$ cat src/rtl/mem_top.sv
// mem_top: memory-access pipeline stage. Runs word loads/stores over the shared
// bus via a req/grant/ready master FSM, flags misaligned accesses, and
// produces the MEM/WB register plus a combinational forwarding value.
module mem_top (
  input  logic        clk,
  input  logic        reset,
  input  logic        stall,
  input  logic        flush,
  output logic        busy,
  input  logic [29:0] ex_pc,
  input  logic        ex_en,
  input  logic        ex_br_flag,
  input  logic [1:0]  ex_ctrl_op,
  input  logic [4:0]  ex_dst_addr,
  input  logic        ex_gpr_we_,
  input  logic [2:0]  ex_exp_code,
  input  logic [1:0]  ex_mem_op,
  input  logic [31:0] ex_mem_wr_data,
  input  logic [31:0] ex_out,
  output logic        bus_req_,
  input  logic        bus_grnt_,
  output logic        bus_as_,
  output logic        bus_rw,
  output logic [29:0] bus_addr,
  output logic [31:0] bus_wr_data,
  input  logic [31:0] bus_rd_data,
  input  logic        bus_rdy_,
  output logic [31:0] fwd_data,
  output logic [29:0] mem_pc,
  output logic        mem_en,
  output logic        mem_br_flag,
  output logic [1:0]  mem_ctrl_op,
  output logic [4:0]  mem_dst_addr,
  output logic        mem_gpr_we_,
  output logic [2:0]  mem_exp_code,
  output logic [31:0] mem_out
);

  typedef enum logic [1:0] {ST_IDLE, ST_REQ, ST_ACCESS, ST_STALL} state_t;

  typedef struct packed {
    logic [29:0] pc;
    logic        en;
    logic        br_flag;
    logic [1:0]  ctrl_op;
    logic [4:0]  dst_addr;
    logic        gpr_we_;
    logic [2:0]  exp_code;
    logic [31:0] out;
  } mem_wb_t;

  localparam logic [1:0] MEM_OP_LDW     = 2'd1;
  localparam logic [1:0] MEM_OP_STW     = 2'd2;
  localparam logic [2:0] EXP_NONE       = 3'd0;
  localparam logic [2:0] EXP_MISS_ALIGN = 3'd4;

  localparam mem_wb_t MEM_WB_CLEAR = '{pc: 30'd0, en: 1'b0, br_flag: 1'b0,
                                       ctrl_op: 2'd0, dst_addr: 5'd0, gpr_we_: 1'b1,
                                       exp_code: 3'd0, out: 32'd0};

  state_t      state_q, state_d;
  logic        bus_req_q, bus_req_d;
  logic        bus_as_q, bus_as_d;
  logic        bus_rw_q, bus_rw_d;
  logic [29:0] bus_addr_q, bus_addr_d;
  logic [31:0] bus_wr_data_q, bus_wr_data_d;
  logic [31:0] rd_buf_q, rd_buf_d;
  mem_wb_t     mem_wb_q, mem_wb_d;

  logic access_valid;
  logic miss_align;
  logic bus_request;

  // Classify the instruction sitting in EX/MEM: memory access, misaligned, or bus-worthy
  always_comb begin
    access_valid = ex_en && (ex_exp_code == EXP_NONE) &&
                   ((ex_mem_op == MEM_OP_LDW) || (ex_mem_op == MEM_OP_STW));
    miss_align   = access_valid && (ex_out[1:0] != 2'b00);
    bus_request  = access_valid && !miss_align && !flush;
  end

  // Bus-master next state, registered bus strobes, busy and forwarding mux
  always_comb begin
    state_d       = state_q;
    busy          = 1'b0;
    bus_req_d     = 1'b1;
    bus_as_d      = 1'b1;
    bus_rw_d      = bus_rw_q;
    bus_addr_d    = bus_addr_q;
    bus_wr_data_d = bus_wr_data_q;
    rd_buf_d      = rd_buf_q;
    fwd_data      = ex_out;
    case (state_q)
      ST_IDLE: begin
        if (bus_request) begin
          bus_req_d = 1'b0;
          busy      = 1'b1;
          state_d   = ST_REQ;
        end
      end
      ST_REQ: begin
        if (flush) begin
          state_d = ST_IDLE;
        end else begin
          busy      = 1'b1;
          bus_req_d = 1'b0;
          if (!bus_grnt_) begin
            bus_as_d      = 1'b0;
            bus_rw_d      = (ex_mem_op == MEM_OP_LDW);
            bus_addr_d    = ex_out[31:2];
            bus_wr_data_d = ex_mem_wr_data;
            state_d       = ST_ACCESS;
          end
        end
      end
      ST_ACCESS: begin
        if (!bus_rdy_) begin
          rd_buf_d = bus_rd_data;
          if (bus_rw_q) begin
            fwd_data = bus_rd_data;
          end
          state_d = stall ? ST_STALL : ST_IDLE;
        end else begin
          busy      = 1'b1;
          bus_req_d = 1'b0;
        end
      end
      ST_STALL: begin
        if (bus_rw_q) begin
          fwd_data = rd_buf_q;
        end
        if (!stall) begin
          state_d = ST_IDLE;
        end
      end
      default: state_d = ST_IDLE;
    endcase
  end

  // MEM/WB update: stall holds, flush clears, misaligned raises MISS_ALIGN
  always_comb begin
    mem_wb_d = mem_wb_q;
    if (!stall) begin
      if (flush) begin
        mem_wb_d = MEM_WB_CLEAR;
      end else begin
        mem_wb_d.pc       = ex_pc;
        mem_wb_d.en       = ex_en;
        mem_wb_d.br_flag  = ex_br_flag;
        mem_wb_d.ctrl_op  = ex_ctrl_op;
        mem_wb_d.dst_addr = ex_dst_addr;
        mem_wb_d.gpr_we_  = ex_gpr_we_;
        mem_wb_d.exp_code = ex_exp_code;
        mem_wb_d.out      = fwd_data;
        if (miss_align) begin
          mem_wb_d.exp_code = EXP_MISS_ALIGN;
          mem_wb_d.gpr_we_  = 1'b1;
        end
      end
    end
  end

  // State, bus output and read-buffer registers
  always_ff @(posedge clk or negedge reset) begin
    if (!reset) begin
      state_q       <= ST_IDLE;
      bus_req_q     <= 1'b1;
      bus_as_q      <= 1'b1;
      bus_rw_q      <= 1'b1;
      bus_addr_q    <= 30'd0;
      bus_wr_data_q <= 32'd0;
      rd_buf_q      <= 32'd0;
    end else begin
      state_q       <= state_d;
      bus_req_q     <= bus_req_d;
      bus_as_q      <= bus_as_d;
      bus_rw_q      <= bus_rw_d;
      bus_addr_q    <= bus_addr_d;
      bus_wr_data_q <= bus_wr_data_d;
      rd_buf_q      <= rd_buf_d;
    end
  end

  // MEM/WB pipeline register
  always_ff @(posedge clk or negedge reset) begin
    if (!reset) begin
      mem_wb_q <= MEM_WB_CLEAR;
    end else begin
      mem_wb_q <= mem_wb_d;
    end
  end

  assign bus_req_     = bus_req_q;
  assign bus_as_      = bus_as_q;
  assign bus_rw       = bus_rw_q;
  assign bus_addr     = bus_addr_q;
  assign bus_wr_data  = bus_wr_data_q;
  assign mem_pc       = mem_wb_q.pc;
  assign mem_en       = mem_wb_q.en;
  assign mem_br_flag  = mem_wb_q.br_flag;
  assign mem_ctrl_op  = mem_wb_q.ctrl_op;
  assign mem_dst_addr = mem_wb_q.dst_addr;
  assign mem_gpr_we_  = mem_wb_q.gpr_we_;
  assign mem_exp_code = mem_wb_q.exp_code;
  assign mem_out      = mem_wb_q.out;

endmodule
$ cat config.mk
export PLATFORM = asap7
export DESIGN_NAME = mem_top
export DESIGN_NICKNAME = d
export VERILOG_FILES = /design/src/rtl/mem_top.sv
export SDC_FILE = /design/constraint.sdc
export NUM_CORES = 1
export LEC_CHECK = 0
export BUFFER_PORTS_ARGS = -buffer_cell BUFx2_ASAP7_75t_R
export CORE_MARGIN = 1
export CORE_UTILIZATION = 49
export CORNER = TC
export CTS_CLUSTER_DIAMETER = 15
export DETAILED_ROUTE_END_ITERATION = 10
export GPL_ROUTABILITY_DRIVEN = 0
export PLACE_DENSITY = 0.89
export SLEW_MARGIN = 10
export SYNTH_ARGS = -nofsm -noshare
export SYNTH_HDL_FRONTEND = slang
export SYNTH_SLANG_ARGS = --single-unit
$ cat constraint.sdc
# times in ps, capacitances in fF
create_clock -name clk -period 720 [get_ports clk]
set_clock_uncertainty 5 [all_clocks]
set_input_delay 36 -clock clk [delete_from_list [all_inputs] [get_ports clk]]
set_output_delay 36 -clock clk [all_outputs]
set_load 1 [all_outputs]
; ---- Word-level counts from Yosys, hierarchy flattened
; Cells that the tools add are included.
[totals]
output_inout_bits = 173
word_cells = 65
inputBits = 147
ff_bits = 174
[classes]
muxes = 24
eq_ne = 9
bitwise = 3
reduce_logical = 14
[ops]
columns = cell, count
row1 = $mux 32, 3
row2 = $mux 75, 1
row3 = $pmux 32 s2, 1
row4 = $mux 2, 6
row5 = $mux 1, 9
row6 = $pmux 2 s4, 1
row7 = $eq 2x2->1 const B, 3
row8 = $ne 2x2->1 const B, 3
row9 = $pmux 1 s3, 2
row10 = $logic_and 1x1->1, 5
row11 = $eq 2x1->1 const B, 2
row12 = $mux 4, 1
row13 = $reduce_and 4->1, 1
row14 = $logic_not 3->1, 1
row15 = $ne 3x3->1 const B, 1
row16 = $not 1->1, 3
row17 = $reduce_and 3->1, 1
row18 = $logic_not 1->1, 2
row19 = $logic_not 2->1, 1
row20 = $reduce_and 2->1, 1
row21 = $reduce_bool 2->1, 1
row22 = $logic_or 1x1->1, 1

; ---- Depth between registers and ports, before layout
; Gate-level depths: netlist (run 1).
[depth]
word_depth = 9
depth_mapped = 7

; ---- Least setup slack after synthesis (run 1)
; No wires, ideal clock.
[synth_path]
path_kind = flip-flop to output port
start = register state_q[0]
end = output busy
t_arrival_ps = 208.8
n_path_buf = 2
path_slack_ps = 470.2
stages_incl_launch_ff = 6
cell_sequence = DFFASRHQNx1 > INVx3 > OR3x1 > BUFx3 > BUFx2 > OA21x2
[synth_between]
elab_chain_cells = 2
word_cells_on_any_way = 4
classes_between = 2 x eq/ne / 1 x mux / 1 x reduce/logical
[synth_rtl]
columns = element, line_no
row1 = "start, declared", 61  ; state_t state_q, state_d;
row2 = "start signal, assigned", 174  ; state_q <= state_d;
row3 = $eq 2x2->1 (tied with other cells), 93  ; case (state_q)
row4 = $pmux 1 s3 (*), 93
row5 = "end, declared", 9  ; output logic busy,
; Every way passes the cells marked *; elsewhere a longest branch is shown, timed or not.

; ---- Worst setup path after layout (run 1)
[layout_path]
start = register state_q[1]
end = output busy
; Same word-level chain as after synthesis.

==> results of run 1 <==
==> layout by cell type, fill, tap and decap left out, types with 33 or more instances in the layout <==
cell           n
AND2x2        61
AND3x1        39
AO21x1       231
AO22x1        34
BUFx2        600
DFFASRHQNx1  174
INVx1        145
NAND2x1       33
OA21x2        70
TIEHIx1      174
==> kinds of logic (layout without fill, tap and decap cells) <==
logic type,Yosys count,after routing
flops,174,174
simple gates,179,179
xor+xnor,1,1
buf+inv,229,795
other cells,1,174
compound gates,370,370
==> final cells by class <==
| cell class | count | area [µm²] |
|---|---|---|
| clock inverters | 14 | 3.062 |
| well taps | 120 | 3.499 |
| flip-flops and latches | 174 | 65.96 |
| multi-input cells | 550 | 54.16 |
| repair buffers | 614 | 45.69 |
| tie cells | 174 | 7.611 |
| fillers | 1116 | 76.66 |
| inverters | 149 | 6.590 |
| clock buffers | 18 | 3.572 |
==> report_power, final <==
part	switching, W	internal, W	total [W]	leakage (nW)
Sequential	0.00000831	0.000222	0.000230	28.1
Combinational	0.0000807	0.0000843	0.000165	107
Clock	0.000131	0.000118	0.000249	7.53
Total	0.000220	0.000424	0.000644	143
==> final timing paths <==
path,start,endpoint,cells past startpoint
min reg2reg,mem_pc[4],mem_pc[4],2
max reg2reg,state_q[1],rd_buf_q[27],4
min in group asynchronous,reset,rd_buf_q[31],4
max,state_q[1],busy,4
min,ex_out[12],bus_addr[10],4
max in group asynchronous,reset,mem_gpr_we_,5
==> layer usage <==
layer | wire length (µm) | GRT usage, % | vias up
M1 | - | - | 4478
M2 | 1163 | 29.30 | 6481
M3 | 1959 | 27.66 | 1439
M4 | 648 | 4.581 | 187
M5 | 172 | 3.580 | 0
M6 | 0 | 0 | 0
M7 | 0 | 0 | -
==> metrics by stage <==
stage               setup slack (ps)  cell area, µm²
floorplan                      470.2           141.5
global placement               323.4           162.2
detailed placement             322.0           162.2
CTS                            230.3           187.5
global route                   203.3           190.2
finish                         209.0           190.2
==> sequential cells by signal, summed over array words and instances (netlist names) <==
name,cells
bus_wr_data,32
mem_out,32
rd_buf_q,32
bus_addr,30
mem_pc,30
mem_dst_addr,5
mem_exp_code,3
mem_ctrl_op,2
state_q,2
bus_as_,1
bus_req_,1
bus_rw,1
mem_br_flag,1
mem_en,1
mem_gpr_we_,1
==> worst register-to-register path, stage by stage, from the launching register on <==
cell	delay, ps
DFFASRHQNx1	118
OR3x1	113
BUFx10	67
NAND2x1	52
OA21x2	25
==> impl_metrics.ini, run 1 <==
[placement]
dp.cells = 1496
hpwl_mm = 2.352
io_buffers = 319

[worst_setup_path]
end_kind = output pin
required_ps = 679
slowest_delay_ps = 118
crit_arrival_ps = 470
crit_path_cell_trace = OR3x1 > BUFx10 > OA21x2 > BUFx2
critPathKind = flop to output pin
worst_path_max_delay_cell = DFFASRHQNx1
reg2reg_slack_ps = 320
crit_buf_inv = 2
crit_family = flip-flops
worstSetupStartpointType = flop
cp_max_fo = 46

[timing]
slew-limit-headroom_pct = 16.83
hold_viol = 0
fmax_ghz = 1.957
fin_crit_sh_pct = 70.97
period_minus_slack_ps = 511.0
hold_ws_ps = 3.161
finalSetupTns_ps = 0
maxSlewViolCount = 0
rsz0062_at_grt = false
worst_slew_pin_slew_ps = 266.2
setup_violations = 0

[logic_synthesis]
synth_area_leader_cell = DFFASRHQNx1
ys_types = 27
ys_seq_area_share_pct = 49.26
postSynth.asyncResetShare_pct = 100.0
syn_avg_cell_area_um2 = 0.1403
syn_area_um2 = 133.9
synth_fa_ha_area_share_pct = 0
synth_simple_gate_area_share_pct = 13.52
ys.warnings.count = 1
synthXorXnorAreaFrac_pct = 0.1198
synth_most_common_cell = AO21x1
netlist_top_cells_count = AO21x1, DFFASRHQNx1, INVx1
synth_top_area_share_pct = 49.26
synth_compound_area_share_pct = 26.81
ys_ff_latch = 174
synthCells = 954
synth_comb_area_leader = compound AO/OA/AOI/OAI gates
synth_flop_cell = DFFASRHQNx1
synth.top_cells.by_area = DFFASRHQNx1, AO21x1, OA21x2, INVx1, AND2x2

[clock_network]
post_cts_resized = 0
cts_buffers = 17
htree_levels = 4
hold_buffers = 256
clk_latency_ps = 86
cts_tree = built
cts_root_buf = BUFx4
cts.reportedPaths.clkPinSlew_ps = 20
postCtsSetupRepairBufs = 0
clock_path_buffers = 2
clock_sink_count = 174

[die]
core_um2 = 266.8
die_x_um = 18.53
die_h_um = 18.53
io_pins = 320
dieArea_um2 = 343.4
core.rowCount = 60
initial_core_util_pct = 50.18

[routing]
wl_mm = 3.943
route.detailed.drc = 0
ant_nets = 0
drt-pass1-iter-count = 4
vias_per_cell = 6.942
dr_total_vias = 12585
wl_per_cell_um = 2.175
first_iter_violations = 335

[worst_hold_path]
hold_path_class = input port to flop

[layout]
layout-drive-gt1-share_pct = 46.43
layout.nets = 1827
area_growth_pct = 42.02
layout.cells.non_filler = 1813
fin_util_pct = 71.27
n_antenna_cell = 0

[grt]
track_usage_pct = 13.28
grt_pass1_vias = 11420
grt_overflow = 0
grt_start_max_net_pins = 98
grt_pass1_wl_mm = 5.941

[pwr]
powerDensity_nw_per_um2 = 3387
total_power_w = 0.0006440
ir_drop_mv = 1.859
leakage_nw = 142.7

[outcome]
status = finished, final reports clean

[run]
cap_violations = 0
(Power assumes the default switching activity.)
==> run 2: changes to the inputs <==
- clock period: 720 -> 475 ps (I/O delays scaled with it)
==> impl_metrics.ini, run 2 (synthesized netlist as in run 1, its figures left out) <==
[routing]
route.detailed.drc = 0
first_iter_violations = 469
wl_m3_mm = 2.336
dr_total_vias = 13633
ant_nets = 0
vias_per_cell = 7.035
wl_m4_um = 745
drt-pass1-iter-count = 4
wl_mm = 4.558
wl_per_cell_um = 2.352
wl_m2_mm = 1.249

[die]
die_h_um = 18.53
dieArea_um2 = 343.4
io_pins = 320
initial_core_util_pct = 50.18
core.rowCount = 60
die_x_um = 18.53
core_um2 = 266.8

[clock_network]
htree_levels = 4
cts_tree = built
cts_buffers = 17
cts.reportedPaths.clkPinSlew_ps = 20
clk_latency_ps = 86
cts_root_buf = BUFx4
clock_sink_count = 174
clock_path_buffers = 2

[worst_setup_path]
critPathKind = flop to output pin
ff2ff_path_depth = 5
worstSetupEndpoint = fwd_data[21]
worstSetupStartpointType = flop
end_kind = output pin
startpoint = state_q[1]
cp_max_fo = 33
crit_arrival_ps = 407
required_ps = 446
r2r_start = state_q[1]
reg2reg_slack_ps = 100
reg2reg_to = bus_wr_data[29]

[timing]
period_minus_slack_ps = 436.2
hold_viol = 0
fmax_ghz = 2.293
fin_ws_ps = 38.83
worst_slew_pin_slew_ps = 253.8
finalSetupTns_ps = 0
slew-limit-headroom_pct = 20.69
fin_crit_sh_pct = 91.83
rsz0062_at_grt = false
setup_violations = 0
maxSlewViolCount = 0

[pwr]
powerDensity_nw_per_um2 = 5119
leakage_nw = 155.2
ir_drop_mv = 2.525

[layout]
final_common_cell = BUFx2
layout-drive-gt1-share_pct = 50.11
area_growth_pct = 49.05
fin_util_pct = 74.79
n_antenna_cell = 0
layout.nets = 1952
final_cell_mix = BUFx2, AO21x1, DFFASRHQNx1, TIEHIx1, INVx1

[grt]
grt_start_max_net_pins = 89
grt_pass1_vias = 12043
grt_overflow = 0
grt_pass1_wl_mm = 6.422
track_usage_pct = 14.45

[run]
cap_violations = 0

[placement]
hpwl_mm = 2.438
io_buffers = 319
dp_slack_ps = 140.0

[worst_hold_path]
hold_path_class = input port to flop

[outcome]
status = finished, final reports clean
-- run 2: layer usage --
metal	vias up	part of all wire, %	GRT usage, %
M1	4728	-	-
M7	-	0.11	0.08229
M2	7022	27	31.17
M3	1635	51	30.51
M5	4	4.8	4.484
M6	4	0	0
M4	240	16	4.615
-- run 2: critical path, stage by stage, from the launching register on --
cell         delay [ps]
DFFASRHQNx1          98
BUFx3                65
NOR3x1               35
AO21x1               27
AO22x1               29
AO21x1               24
BUFx2                21
-- run 2: cell type report --
cell class / instances / area, µm²
fill: 1037 / 67.26
sequential: 174 / 65.96
timing repair buffer: 739 / 54.41
clock buffer: 17 / 3.368
clock inverter: 15 / 3.951
inverter: 149 / 6.590
tap: 120 / 3.499
multi-input combinational: 550 / 54.16
tie: 174 / 7.611
-- run 2: worst min-delay path by stage --
stage	start	to	slack [ps]	cells past startpoint
floorplan	reset	bus_as_	-8	0
global placement	ex_pc[29]	mem_pc[29]	44	2
detailed placement	ex_pc[28]	mem_pc[28]	44	2
CTS	ex_mem_wr_data[17]	bus_wr_data[17]	-34	3
global route	flush	mem_gpr_we_	-0.6	4
finish	ex_mem_wr_data[26]	bus_wr_data[26]	3	5
-- run 2: what timing repair did --
action                                 CTS  global route
setup buffers                            0             0
hold buffers                           309            92
endpoints found under the hold margin  263            72
-- run 2: through the flow --
stage / cell area, µm² / total power [W] / hold WS [ps] / std cells
5_1_grt: 199.6 / 0.001045 / -0.5510 / 1938
4_1_cts: 192.9 / 0.0009951 / -34.29 / 1846
3_3_place_gp: 162.9 / 0.0005561 / 43.99 / 1505
3_5_place_dp: 162.9 / 0.0005594 / 43.68 / 1505
6_report: 199.6 / 0.001021 / 2.892 / 1938
2_1_floorplan: 141.5 / 0.0004830 / -7.918 / 1127
-- run 2: power by group --
part	switching [W]	internal [W]	leakage (nW)
Combinational	0.000131	0.000135	119
Sequential	0.0000132	0.000336	28.1
Clock	0.000226	0.000180	8.35
Total	0.000370	0.000651	155
==> run 3: changes to the inputs <==
- PLACE_DENSITY: 0.89 -> default
- PLACE_DENSITY_LB_ADDON: default -> 0.25
==> impl_metrics.ini, run 3 (synthesized netlist as in run 1, its figures left out) <==
[outcome]
status = finished, final reports clean

[clock_network]
cts_root_buf = BUFx4
cts.reportedPaths.clkPinSlew_ps = 23
cts_buffers = 17
clk_latency_ps = 85
clock_sink_count = 174
clock_path_buffers = 2
postCtsSetupRepairBufs = 0
cts_tree = built
htree_levels = 4

[die]
die_x_um = 18.53
initial_core_util_pct = 50.18
dieArea_um2 = 343.4
core.rowCount = 60
core_um2 = 266.8
die_h_um = 18.53
io_pins = 320

[routing]
dr_total_vias = 12837
ant_nets = 0
wl_mm = 4.004
vias_per_cell = 6.655
wl_per_cell_um = 2.076
first_iter_violations = 355
drt-pass1-iter-count = 4
route.detailed.drc = 0

[worst_setup_path]
crit_arrival_ps = 407
r2r_start = state_q[1]
crit_path_cell_trace = BUFx3 > OR3x1 > BUFx3 > OA21x2 > BUFx2
startpoint = state_q[1]
reg2reg_slack_ps = 104
reg2reg_to = bus_wr_data[23]
worstSetupStartpointType = flop
end_kind = output pin
crit_path_frequent_cell = BUFx3
worstSetupEndpoint = busy
slowest_delay_ps = 69
worst_path_max_delay_cell = DFFASRHQNx1
required_ps = 446
critPathKind = flop to output pin
ff2ff_path_depth = 6
cp_max_fo = 40

[grt]
grt_pass1_vias = 11484
grt_pass1_wl_mm = 5.832
track_usage_pct = 13.11
grt_start_max_net_pins = 98
grt_overflow = 0

[placement]
hpwl_mm = 2.359
io_buffers = 319
dp.cells = 1505

[timing]
fin_crit_sh_pct = 91.68
period_minus_slack_ps = 435.5
fmax_ghz = 2.296
finalSetupTns_ps = 0
rsz0062_at_grt = false
maxSlewViolCount = 0
slew-limit-headroom_pct = 24.83
hold_viol = 0
setup_violations = 0
worst_slew_pin_slew_ps = 240.6

[layout]
n_antenna_cell = 0
final_common_cell = BUFx2
area_growth_pct = 47.77
nFillCells = 1257
layout-drive-gt1-share_pct = 49.86
final_cell_mix = BUFx2, AO21x1, DFFASRHQNx1, TIEHIx1, INVx1
layout.nets = 1943
layout.cells.non_filler = 1929

[worst_hold_path]
hold_path_class = input port to flop
hp-start = ex_exp_code[1]

[pwr]
powerDensity_nw_per_um2 = 4984
leakage_nw = 153.3
ir_drop_mv = 2.868

[run]
cap_violations = 0
[run 3: cell count changes in the layout (fill, tap and decap cells not counted), moves of 2 or more]
cell        before  now
INVx8            0    2
CKINVDCx8        3    0
INVx3            1    3
BUFx6f           2    0
BUFx10          16   18
INVx11           2    0
CKINVDCx10       4    2
BUFx2          718  709
[run 3: what timing repair did]
| action | CTS | global route |
|---|---|---|
| hold buffers | 308 | 84 |
| endpoints found under the hold margin | 234 | 73 |
| setup endpoints to repair | 0 | 0 |
[run 3: how the worst min path moves through the flow]
stage / endpoint / slack, ps / cells past startpoint
after global routing: mem_exp_code[1] / 0.04 / 5
after CTS: bus_wr_data[22] / -32 / 3
after floorplan: bus_as_ / -8 / 0
final: mem_exp_code[1] / 1 / 5
after global placement: mem_pc[28] / 43 / 2
after detailed placement: mem_pc[28] / 43 / 2
[run 3: layer usage]
metal  wire length [µm]  GRT usage (%)  share of wire (%)
M7                    0              0                  0
M6                    0              0                  0
M5                  195          4.519                4.9
M4                  543          4.342                 14
M3                 2047          27.31                 51
M2                 1218          28.21                 30
[run 3: cell type report]
type,count,area (µm²),area share (%)
clock buffers,18,3.572,1.805
tie cells,174,7.611,3.847
repair buffers,730,53.76,27.17
clock inverters,14,2.697,1.363
multi-input cells,550,54.16,27.38
inverters,149,6.590,3.331
flip-flops and latches,174,65.96,33.34
well taps,120,3.499,1.769
[run 3: power by group]
group	switching [W]	internal, W	total [W]	leakage, nW
registers	0.0000122	0.000336	0.000348	28.1
clock network	0.000199	0.000179	0.000378	7.63
logic	0.000125	0.000135	0.000259	118
total	0.000336	0.000650	0.000986	153
[run 3: metrics by stage]
stage / area (µm²) / util (%) / setup WS (ps) / total power, W / hold slack (ps)
floorplan: 141.5 / - / 237.4 / 0.0004830 / -7.918
global placement: 162.9 / 61.05 / 133.8 / 0.0005571 / 43.13
detailed placement: 162.9 / 61.05 / 129.9 / 0.0005589 / 43.09
CTS: 191.7 / 71.86 / 47.67 / 0.0009708 / -32.18
global route: 197.9 / 74.15 / 28.66 / 0.001013 / 0.03561
finish: 197.9 / 74.15 / 39.50 / 0.0009861 / 0.9972
[run 3: critical path: cells and delay by family (launching register included)]
kind                   cells  cell delay, ps
buffers and inverters      3             133
flip-flops                 1              69
AO/OA/AOI/OAI              1              36
AND/OR/NAND/NOR            1              51
